<file path="src/rtl/sw_debounce_pkg.sv">
// sw_debounce_pkg: default sizing for the slide-switch debouncer and a config legality check.
package sw_debounce_pkg;

    localparam int SW_N_DEFAULT      = 10;
    localparam int SW_STABLE_DEFAULT = 1000000;
    localparam int SW_CNT_W_DEFAULT  = 20;
    localparam int SW_STABLE_SIM     = 8;

    function automatic bit sw_stable_ok(input int stable, input int cnt_w);
        return stable >= 2 && longint'(stable) <= (longint'(1) << cnt_w) - 1;
    endfunction

endpackage

</file>
<file path="src/rtl/sw_debounce_bit.sv">
// sw_debounce_bit: one switch bit - 2-flop synchroniser, stability counter, clean level and edge flops.
// Edge flops exist only when SW_EDGE_DETECT_EN is defined.
module sw_debounce_bit
    import sw_debounce_pkg::*;
#(
    parameter int STABLE_CYCLES = SW_STABLE_DEFAULT,
    parameter int CNT_W         = SW_CNT_W_DEFAULT
) (
    input  logic clk,
    input  logic reset,
    input  logic raw_i,
    output logic clean_o,
    output logic rise_o,
    output logic fall_o
);

    localparam logic [CNT_W-1:0] LAST = CNT_W'(STABLE_CYCLES - 1);

    logic             sync1_q, sync2_q;
    logic             clean_q, clean_d;
    logic             accept;
    logic [CNT_W-1:0] cnt_q, cnt_d;

    // The counter tops out at LAST and clears on acceptance, so it never wraps.
    always_comb begin
        accept  = (sync2_q != clean_q) && (cnt_q == LAST);
        clean_d = accept ? sync2_q : clean_q;
        cnt_d   = (sync2_q == clean_q || accept) ? '0 : cnt_q + 1'b1;
    end

    always_ff @(posedge clk) begin
        if (reset) begin
            sync1_q <= 1'b0;
            sync2_q <= 1'b0;
            clean_q <= 1'b0;
            cnt_q   <= '0;
        end else begin
            sync1_q <= raw_i;
            sync2_q <= sync1_q;
            clean_q <= clean_d;
            cnt_q   <= cnt_d;
        end
    end

    assign clean_o = clean_q;

`ifdef SW_EDGE_DETECT_EN
    logic rise_q, fall_q;

    always_ff @(posedge clk) begin
        if (reset) begin
            rise_q <= 1'b0;
            fall_q <= 1'b0;
        end else begin
            rise_q <= accept & sync2_q;
            fall_q <= accept & ~sync2_q;
        end
    end

    assign rise_o = rise_q;
    assign fall_o = fall_q;
`else
    assign rise_o = 1'b0;
    assign fall_o = 1'b0;
`endif

endmodule

</file>
<file path="src/rtl/sw_debounce.sv">
// sw_debounce: debounces N_SW slide switches into clean levels plus edge pulses.
// Edge outputs are live only with SW_EDGE_DETECT_EN defined; otherwise they are constant 0.
module sw_debounce
    import sw_debounce_pkg::*;
#(
    parameter int N_SW          = SW_N_DEFAULT,
    parameter int STABLE_CYCLES = SW_STABLE_DEFAULT,
    parameter int CNT_W         = SW_CNT_W_DEFAULT
) (
    input  logic            clk,
    input  logic            reset,
    input  logic [N_SW-1:0] sw_raw,
    output logic [N_SW-1:0] sw_clean,
    output logic [N_SW-1:0] sw_rise,
    output logic [N_SW-1:0] sw_fall,
    output logic            sw_changed
);

    if (!sw_stable_ok(STABLE_CYCLES, CNT_W)) begin : g_bad_cfg
        $error("sw_debounce: STABLE_CYCLES must be in 2..2**CNT_W-1");
    end

    for (genvar i = 0; i < N_SW; i++) begin : g_bit
        sw_debounce_bit #(
            .STABLE_CYCLES(STABLE_CYCLES),
            .CNT_W        (CNT_W)
        ) u_bit (
            .clk    (clk),
            .reset  (reset),
            .raw_i  (sw_raw[i]),
            .clean_o(sw_clean[i]),
            .rise_o (sw_rise[i]),
            .fall_o (sw_fall[i])
        );
    end

`ifdef SW_EDGE_DETECT_EN
    // Pure OR of the registered edge flops, so it pulses in the same cycle as them.
    assign sw_changed = |(sw_rise | sw_fall);
`else
    assign sw_changed = 1'b0;
`endif

endmodule

</file>
<file path="config.mk">
export PLATFORM = asap7
export DESIGN_NAME = sw_debounce
export DESIGN_NICKNAME = d
export VERILOG_FILES = /design/src/rtl/sw_debounce_pkg.sv /design/src/rtl/sw_debounce_bit.sv /design/src/rtl/sw_debounce.sv
export SDC_FILE = /design/constraint.sdc
export NUM_CORES = 1
export LEC_CHECK = 0
export ABC_AREA = 1
export BUFFER_PORTS_ARGS = -buffer_cell BUFx2_ASAP7_75t_R
export CORE_MARGIN = 1.2
export CORE_UTILIZATION = 50
export CORNER = WC
export CTS_CLUSTER_DIAMETER = 20
export DETAILED_ROUTE_END_ITERATION = 8
export PLACE_DENSITY_LB_ADDON = 0.08
export RECOVER_POWER = 25
export REMOVE_ABC_BUFFERS = 1
export SYNTH_ARGS = -nofsm -noshare
export SYNTH_HDL_FRONTEND = slang
export SYNTH_SLANG_ARGS = --single-unit
</file>
<file path="constraint.sdc">
# times in ps, capacitances in fF
create_clock -name clk -period 871 [get_ports clk]
set_clock_uncertainty 5 [all_clocks]
set_input_delay 0 -clock clk [delete_from_list [all_inputs] [get_ports clk]]
set_output_delay 0 -clock clk [all_outputs]
set_load 2 [all_outputs]
</file>
# Yosys cells after proc, flatten, opt, wreduce, memory -nomap -nowiden
# Cells that the tools add are included.
totals:
  register_bits: 230
  output_inout_bits: 31
  word_cells: 110
op_classes:
  add_sub_neg: 10
  eq_ne: 30
  n_reduce_logical: 30
op_table:
  columns: ["cell", "count"]
  rows:
  - ["20-bit by 1-bit adder with 20-bit output (second input constant)", 10]
  - ["20-bit == test (second input constant)", 10]
  - ["2-bit OR reduction", 10]
  - ["1-bit == test", 10]
  - ["1-bit logical AND", 10]
  - ["1-bit logical OR", 10]
  - ["1-bit != test", 10]

# Depth between registers and ports, before layout
# Gate-level depths: netlist of run 1.
depth:
  depth_word: 4
  ltp_mapped: 10
  ltp_nobuf: 8

# Cells and area by module
# A second synthesis of run 1 with hierarchy kept.
hier_totals:
  hier_cells: 1662
  hier_area_um2: 221.149
modules_own_cells:
  columns: ["mod", "instances", "cells_each", "area_per_inst_um2"]
  rows:
  - ["sw_debounce_bit", 10, 166, 22.103]
  - ["sw_debounce", 1, 2, 0.117]

# Worst setup path before layout of run 1
# No wires, ideal clock.
synth_timing:
  path_kind: "reg2reg"
  startpoint: "register g_bit[6].u_bit.cnt_q[3]"
  endpoint: "register g_bit[6].u_bit.cnt_q[19]"
  setup_ps: 29.6
  t_arrival_ps: 355.6
  slack_ps: 480.9
  stages_incl_launch_ff: 8
  n_path_buf: 1
  period_less_slack_ps: 390.1
  path_cell_list: "DFFHQNx1 -> NOR2x2 -> NAND3x2 -> NOR2x2 -> AOI21x1 -> BUFx6f -> OAI21x1 -> NOR2x2"
synth_between:
  elab_chain_cells: 4
  word_cells_on_any_way: 5
synth_rtl:
  columns: ["element", "line_no", "rtl"]
  rows:
  - ["start, declared", "sw_debounce_bit.sv:22", "logic [CNT_W-1:0] cnt_q, cnt_d;"]
  - ["start signal, assigned", "sw_debounce_bit.sv:41", "cnt_q <= cnt_d;"]
  - ["parallel branches: the longest is 4 deep, another holds 20-bit by 1-bit adder with 20-bit output", null, null]
# Parallel ways; which one is timed is not known.
# A chain may end at the register's enable or synchronous reset.

# Worst setup path after layout of run 1
layout_timing:
  startpoint: "register g_bit[3].u_bit.cnt_q[4]"
  endpoint: "register g_bit[3].u_bit.cnt_q[12]"
layout_between:
  elab_chain_cells: 4
  word_cells_on_any_way: 5
layout_rtl:
  columns: ["element", "line_no"]
  rows:
  - ["start, declared", "sw_debounce_bit.sv:22"]
  - ["start signal, assigned", "sw_debounce_bit.sv:41"]
  - ["parallel branches: the longest is 4 deep, another holds 20-bit by 1-bit adder with 20-bit output", null]
# Parallel ways; which one is timed is not known.

==> results of run 1 <==
[final timing paths]
kind,to,slack (ps),cells after the start
worst max-delay path,g_bit[3].u_bit.cnt_q[12],363,7
worst min-delay path,g_bit[4].u_bit.clean_o,24,6
worst max register to register,g_bit[3].u_bit.cnt_q[12],363,7
worst min register to register,g_bit[3].u_bit.sync2_q,62,1
[state kept, by name, indices dropped and copies added, names as in the netlist]
name,cells
g_bit.u_bit.sync1_q,10
g_bit.u_bit.cnt_q,200
g_bit.u_bit.sync2_q,10
g_bit.u_bit.clean_o,10
[logic make-up after synthesis]
group                     share of synthesized area [%]
AOI/OAI and AO/OA                                  7.93
xor gates and xnor gates                           6.34
buffers and inverters                              6.80
DFF                                                35.8
other                                            0.0234
and+or+nand+nor                                    43.1
[metrics by stage]
stage	setup slack, ps	hold slack [ps]	instances
floorplan	422	-13.7	1426
global placement	327	32.2	1592
detailed placement	323	32.7	1592
CTS	369	1.06	1710
global route	335	16.6	1712
finish	363	24.0	1712
[cells in the final DEF, fill, tap and decap left out, drive strengths merged, types with 9 or more instances in the layout]
cell type  instances
NOR3              33
OAI21             42
TIELO             21
XNOR2             20
XOR2              54
NAND2            205
AND3              90
NAND3             68
AO21              18
AOI21             54
OA21              14
OR2                9
BUF              144
INV              178
AND2             101
DFFHQN           230
NOR2             273
[critical path, cell delays in order (launching register included)]
cell	delay [ps]
DFFHQNx1	103
NOR2x2	38
NAND3x1	72
NOR2x1	45
INVx1	42
OAI21x1	59
BUFx2	88
NOR2x1	26
[final cells by class]
cell class | instances | area, µm² | area share (%)
Clock buffer | 55 | 7.74 | 3.85
Inverter | 178 | 7.89 | 3.92
Multi-Input combinational cell | 997 | 107 | 53.1
Sequential cell | 230 | 67.1 | 33.4
Tap cell | 142 | 4.14 | 2.06
Tie cell | 21 | 0.919 | 0.457
Timing Repair Buffer | 89 | 6.49 | 3.23
[layer usage]
metal	global-route usage [%]	wire, µm
M2	16.0	1180
M3	13.3	1190
M4	1.45	122
M5	1.50	64
M6	0	0
M7	0	0
[power by group]
group	leakage [µW]	internal, µW	total (µW)	switching (µW)
Combinational	1.58	5.75	14.5	7.20
Clock	0.138	125	213	87.9
Sequential	0.582	248	249	0.950
==> flow_metrics.tcl, run 1 <==
set metrics [dict create \
    tightestPinTransition_ps 308 \
    cts_setup_buffers 0 \
    dpl_cell_area_um2 189 \
    cts_hold_buffers 63 \
    die_h_um 21.8 \
    setup_violations 0 \
    drt_first_pass_iters 3 \
    die_w_um 21.8 \
    fillers 1934 \
    hold_violations 0 \
    slew_headroom_pct 3.77 \
    peakVddDrop_uv 859 \
    fmax_ghz 1.97 \
    crit_fanout 13 \
    synth.cell_area_um2 187 \
    routedWlPerCell_um 1.49 \
    drive_above_1_share_pct 24.7 \
    final_area_um2 201 \
    powerDensity_mw_per_mm2 2370 \
    nNetsFinal 1559 \
    yosys_warnings 1 \
    synth_top_flop_cell "DFFHQNx1" \
    synthMostInstantiatedCell "NOR2x1" \
    setup_tns_ps 0 \
    synth_common_cells "NOR2x1 (256), DFFHQNx1 (230), NAND2x1 (202)" \
    drt_wl_total_um 2550 \
    critical_path.startpoint "g_bit[3].u_bit.cnt_q[4]" \
    cts_root_buf "BUFx4" \
    power_leakage_uw 2.30 \
    final_max_slew_viol_count 0 \
    synth.area.top_cells "DFFHQNx1 (36%), NOR2x1 (12%), NAND2x1 (9.4%)" \
    clkSinkCount 230 \
    reg2reg_from "g_bit[3].u_bit.cnt_q[4]" \
    ys_ff_latch 230 \
    cts_made_buffers 30 \
    grt_pass1_wl_um 4440 \
    period_needed_ps 508 \
    cp.required_ps 990 \
    hpwlAfterDp_um 1860 \
    coreArea_um2 370 \
    num_vias 10500 \
    vias_per_cell 6.12 \
    grt_max_degree 21 \
    utilization_pct 54.4 \
    status "finished clean" \
    total_power_uw 477 \
    pin_count 43 \
    yosys.area.top_type_share_pct 35.8 \
    async_reset_ff_share_pct 0 \
    avgSynthCellArea_um2 0.128 \
    endpoint_kind "register" \
    crit_type "reg -> reg" \
    insertion_delay_ps 151 \
    holdCritStartpoint "reset" \
    antennaDiodeCount 0 \
    drc 0 \
    timing.final.crit_share_pct 58.3 \
    grt_pass1_vias 10300 \
    min_path_type "in -> reg" \
    cts_resized 0 \
    syn_to_final_growth_pct 7.35 \
    rows 71 \
    yosysTopAreaCell "DFFHQNx1" \
    grt-ovfl-total 0 \
    place.gp.congestion 0.530 \
    clk_pin_slew_worst_paths_ps 24 \
    start_kind "register" \
    synthCells 1458 \
    initial_core_util_pct 50.7 \
    numPortBuffers 21 \
    yosys.cell_types.count 31 \
    drtAntennaViolNets 0 \
    grt_usage_pct 6.63 \
    dieArea_um2 473 \
    cts_buffer_depth 3 \
    ys_seq_area_share_pct 35.8 \
    ctsHtreeMaxLevel 1 \
    rsz0062_at_grt "false" \
    drt_iter0_drc 156 \
    drv_cap 0 \
    tritoncts "done" \
    critPathArrivalTime_ps 627 \
]
(Power assumes the default switching activity.)
==> run 2, diff against run 1 <==
- clock period: 871 -> 420 ps (I/O delays scaled with it)
==> run 2 against run 1 <==
Against the previous run: power grew 110%; global-route usage grew 0.12 points; sequential power grew 110%; first-iteration DRC count grew 9.6%; routed wire length grew 1.6%; sequential share of layout area shrank 0.64 points; highest routed layer unchanged; largest power group unchanged; via count grew 2.9%; cell count grew 2.6%; non-clock buffer count grew 44.
==> flow_metrics.tcl, run 2 (synthesis results as in run 1) <==
set metrics [dict create \
    final_cell_mix "NOR2x1 (257), DFFHQNx1 (230), NAND2x1 (202), INVx1 (171), BUFx2 (134)" \
    grt_usage_pct 6.75 \
    routedWlPerCell_um 1.48 \
    dp_slack_ps 10.2 \
    swShare_pct 20.3 \
    cts_root_buf "BUFx4" \
    fillers 1961 \
    drt_iter0_drc 171 \
    num_vias 10800 \
    p_int_uw 784 \
    wl_m3_um 1190 \
    period_needed_ps 408 \
    clkSinkCount 230 \
    seq_power_share_pct 52.3 \
    tritoncts "done" \
    crit_type "reg -> reg" \
    drt_first_pass_iters 4 \
    critPathMaxStageDelay_ps 98 \
    cp_slowest_cell "DFFHQNx1" \
    grt_pass1_wl_um 4520 \
    timing.final.crit_share_pct 97.2 \
    power_leakage_uw 2.39 \
    die_w_um 21.8 \
    dieArea_um2 473 \
    crit_buf_inv 1 \
    drv_cap 0 \
    power_frac_comb_pct 3.1 \
    cp.required_ps 539 \
    hpwlAfterDp_um 1910 \
    grt-ovfl-total 0 \
    vias_per_cell 6.14 \
    insertion_delay_ps 150 \
    largest_register_ffs 200 \
    total_power_uw 986 \
    ctsHtreeMaxLevel 1 \
    drt_wl_total_um 2600 \
    initial_core_util_pct 50.7 \
    final_common_cell "NOR2x1" \
    place.gp.congestion 0.539 \
    antennaDiodeCount 0 \
    nNetsFinal 1603 \
    crit_path_cell_trace "NOR2x2, NAND2x2, OR2x2, NOR2x1, AOI21x1, BUFx6f, AND3x4" \
    rsz0062_at_grt "false" \
    switchingPower_uw 200 \
    numPortBuffers 21 \
    drive_above_1_share_pct 27.1 \
    wl_m4_um 127 \
    grt_pass1_vias 10500 \
    min_path_type "in -> reg" \
    drc 0 \
    utilization_pct 55.4 \
    cts_made_buffers 30 \
    start_kind "register" \
    clkPwrFrac_pct 44.6 \
    setup_violations 0 \
    tightestPinTransition_ps 224 \
    timing.final.ws_setup_ps 11.6 \
    slew_headroom_pct 30.0 \
    clk_pin_slew_worst_paths_ps 23 \
    die_h_um 21.8 \
    fmax_ghz 2.45 \
    peakVddDrop_uv 2090 \
    grt_max_degree 21 \
    top_register "g_bit.u_bit.cnt_q" \
    drtAntennaViolNets 0 \
    coreArea_um2 370 \
    critPathArrivalTime_ps 527 \
    hold_violations 0 \
    cts_resized 0 \
    endpoint_kind "register" \
    syn_to_final_growth_pct 9.44 \
    rows 71 \
    holdWs_ps 9.77 \
    pin_count 43 \
    crit_family "simple AND/OR/NAND/NOR gates" \
    cts_buffer_depth 3 \
    powerDensity_mw_per_mm2 4810 \
    wl_m2_um 1200 \
    crit_fanout 7 \
    final_max_slew_viol_count 0 \
    status "finished clean" \
]
[run 2: cell type report]
cell class / instances / area (µm²) / area share (%)
multi-input combinational: 997 / 107 / 52.3
sequential: 230 / 67.1 / 32.7
timing repair buffer: 133 / 9.96 / 4.86
inverter: 178 / 7.89 / 3.85
clock buffer: 56 / 7.73 / 3.77
tap: 142 / 4.14 / 2.02
tie: 21 / 0.919 / 0.448
[run 2: power groups by stage]
stage	clock (µW)	combinational, µW	sequential (µW)
floorplan	0	15.9	533
global placement	0	22.5	533
detailed placement	0	22.5	533
CTS	450	30.1	516
global route	469	32.0	516
finish	440	30.2	516
[run 2: metal layers]
layer | share of wire (%) | GRT usage [%]
M7 | 0 | 0
M6 | 0 | 0
M5 | 2.7 | 1.31
M4 | 4.9 | 1.65
M3 | 46 | 13.3
M2 | 46 | 16.6
[run 2: per-stage QoR]
stage,TNS (ps),cell area (µm²),cells
3_3_place_gp,0,193,1637
3_5_place_dp,0,193,1637
2_1_floorplan,-901,183,1426
4_1_cts,0,205,1755
6_report,0,205,1757
5_1_grt,0,205,1757
[run 2: worst paths after layout]
check | cells after the start | slack (ps) | endpoint | startpoint
worst max-delay path | 7 | 12 | g_bit[2].u_bit.cnt_q[14] | g_bit[2].u_bit.cnt_q[0]
worst min-delay path | 5 | 10 | g_bit[5].u_bit.clean_o | reset
worst max register to register | 7 | 12 | g_bit[2].u_bit.cnt_q[14] | g_bit[2].u_bit.cnt_q[0]
worst min register to register | 1 | 64 | g_bit[0].u_bit.sync2_q | g_bit[0].u_bit.sync1_q
[run 2: repair_timing]
action	4_1_cts	5_1_grt
hold endpoints to repair	126	1
setup buffers	0	1
hold buffers	62	1
endpoints found under the setup margin	0	8
[run 2: worst register-to-register path: stages, from the launching register on]
cell and delay (ps):
DFFHQNx1 98, NOR2x2 34, NAND2x2 34, OR2x2 48, NOR2x1 21, AOI21x1 53, BUFx6f 51, AND3x4 39
==> run 3, diff against run 2 <==
- CORE_UTILIZATION: 50 -> 45
==> run 3 against run 2 <==
Against the previous run: power up 6.8%; cell count up 0.57%; global-route usage fell by 0.27 points; count of clock-buffer cells in the layout is 1 lower; first-iteration DRC count fell by 12%; sequential cell count stayed put; die area rose by 9.9%; critical path type unchanged; critical endpoint is now g_bit[2].u_bit.cnt_q[16].
==> flow_metrics.tcl, run 3 (synthesis results as in run 1) <==
set metrics [dict create \
    status "finished clean" \
    period_needed_ps 401 \
    peakVddDrop_uv 1950 \
    crit_cells 8 \
    critPathMaxStageDelay_ps 99 \
    dpl_cell_area_um2 193 \
    dp_slack_ps 20.0 \
    insertion_delay_ps 151 \
    ctsHtreeMaxLevel 1 \
    whs_path_depth 5 \
    setup_tns_ps 0 \
    drt_first_pass_iters 3 \
    holdCritStartpoint "reset" \
    clkPwrFrac_pct 48.1 \
    timing.final.crit_share_pct 95.4 \
    syn_to_final_growth_pct 10.3 \
    die_w_um 22.8 \
    cts_root_buf "BUFx4" \
    final_max_slew_viol_count 0 \
    hpwlAfterDp_um 1960 \
    utilization_pct 50.9 \
    dieArea_um2 520 \
    drtAntennaViolNets 0 \
    cts_resized 0 \
    endpoint_kind "register" \
    powerDensity_mw_per_mm2 5100 \
    drive_above_1_share_pct 27.0 \
    grt_usage_pct 6.48 \
    final_common_cell "NOR2x1" \
    wl_m2_um 1230 \
    grt_pass1_wl_um 4670 \
    holdWs_ps 11.2 \
    power_frac_comb_pct 2.9 \
    grt-ovfl-total 0 \
    switchingPower_uw 210 \
    pin_count 43 \
    setup_violations 0 \
    cp.required_ps 554 \
    routedWlPerCell_um 1.52 \
    final_cell_mix "NOR2x1 (259), DFFHQNx1 (230), NAND2x1 (202), INVx1 (173), BUFx2 (132)" \
    place.gp.congestion 0.534 \
    rsz0062_at_grt "false" \
    drc 0 \
    r2r_setup_slack_ps 19 \
    fmax_ghz 2.50 \
    timing.final.ws_setup_ps 19.4 \
    crit_type "reg -> reg" \
    drt_wl_total_um 2690 \
    clkSinkCount 230 \
    seq_power_share_pct 49.0 \
    cts_hold_buffers 62 \
    final_area_um2 206 \
    crit_fanout 6 \
    cts_made_buffers 31 \
    drt_iter0_drc 150 \
    p_int_uw 840 \
    reg2reg_from "g_bit[2].u_bit.cnt_q[0]" \
    numPortBuffers 21 \
    die_h_um 22.8 \
    rows 74 \
    num_vias 10800 \
    crit_path_cell_trace "NOR2x2, NAND2x2, NOR2x1, NAND2x2, NOR2x1, BUFx2, NAND3x1, AOI21x1" \
    initial_core_util_pct 46.2 \
    min_path_type "in -> reg" \
    start_kind "register" \
    grt_max_degree 21 \
    cts_setup_buffers 0 \
    critical_path.startpoint "g_bit[2].u_bit.cnt_q[0]" \
    wl_m3_um 1260 \
    antennaDiodeCount 0 \
    cp_slowest_cell "DFFHQNx1" \
    critPathArrivalTime_ps 535 \
    crit_family "simple AND/OR/NAND/NOR gates" \
    clk_pin_slew_worst_paths_ps 24 \
    slew_headroom_pct 18.3 \
    wl_m4_um 110 \
    cts_buffer_depth 3 \
    coreArea_um2 406 \
    largest_register_ffs 200 \
    top_register "g_bit.u_bit.cnt_q" \
    drv_cap 0 \
    r2r_cells 8 \
    tightestPinTransition_ps 261 \
    nNetsFinal 1607 \
    power_leakage_uw 2.42 \
    crit_buf_inv 1 \
    vias_per_cell 6.09 \
    highest_layer "M5" \
    hold_violations 0 \
    tritoncts "done" \
    grt_pass1_vias 10800 \
    swShare_pct 20.0 \
]
-- run 3: worst reg2reg max path, delay by kind of cell, from the launching register on --
family / cells / stage delay (ps)
AND/OR/NAND/NOR: 6 / 226
flip-flops: 1 / 99
buffers and inverters: 1 / 42
AO/OA/AOI/OAI: 1 / 18
-- run 3: cell type report --
class	count	area, µm²
clock buffer	55	8.89
multi-input combinational	997	107
clock inverter	2	0.146
tap	148	4.32
timing repair buffer	136	10.2
inverter	178	7.86
tie	21	0.919
fill	2233	199
sequential	230	67.1
-- run 3: power by group through the flow --
| stage | clock (µW) | sequential [µW] | combinational [µW] |
|---|---|---|---|
| after CTS | 519 | 516 | 30.2 |
| after floorplan | 0 | 533 | 15.9 |
| after detailed placement | 0 | 533 | 22.8 |
| after global routing | 537 | 516 | 31.8 |
| after global placement | 0 | 533 | 22.8 |
| final | 507 | 516 | 30.0 |
-- run 3: through the flow --
| stage | total power (µW) | std cells |
|---|---|---|
| after floorplan | 549 | 1426 |
| after detailed placement | 556 | 1648 |
| after global routing | 1080 | 1767 |
| after CTS | 1060 | 1767 |
| final | 1050 | 1767 |
| after global placement | 556 | 1648 |
-- run 3: worst paths after layout --
check,endpoint
setup / recovery,g_bit[2].u_bit.cnt_q[16]
setup reg to reg,g_bit[2].u_bit.cnt_q[16]
hold reg to reg,g_bit[9].u_bit.sync2_q
hold / removal,g_bit[3].u_bit.clean_o
-- run 3: per-layer routing --
layer | GRT usage, % | up-vias
M1 | - | 4757
M2 | 15.5 | 5726
M3 | 13.1 | 205
M4 | 1.44 | 72
M5 | 1.47 | 0
M6 | 0 | 0
M7 | 0 | -
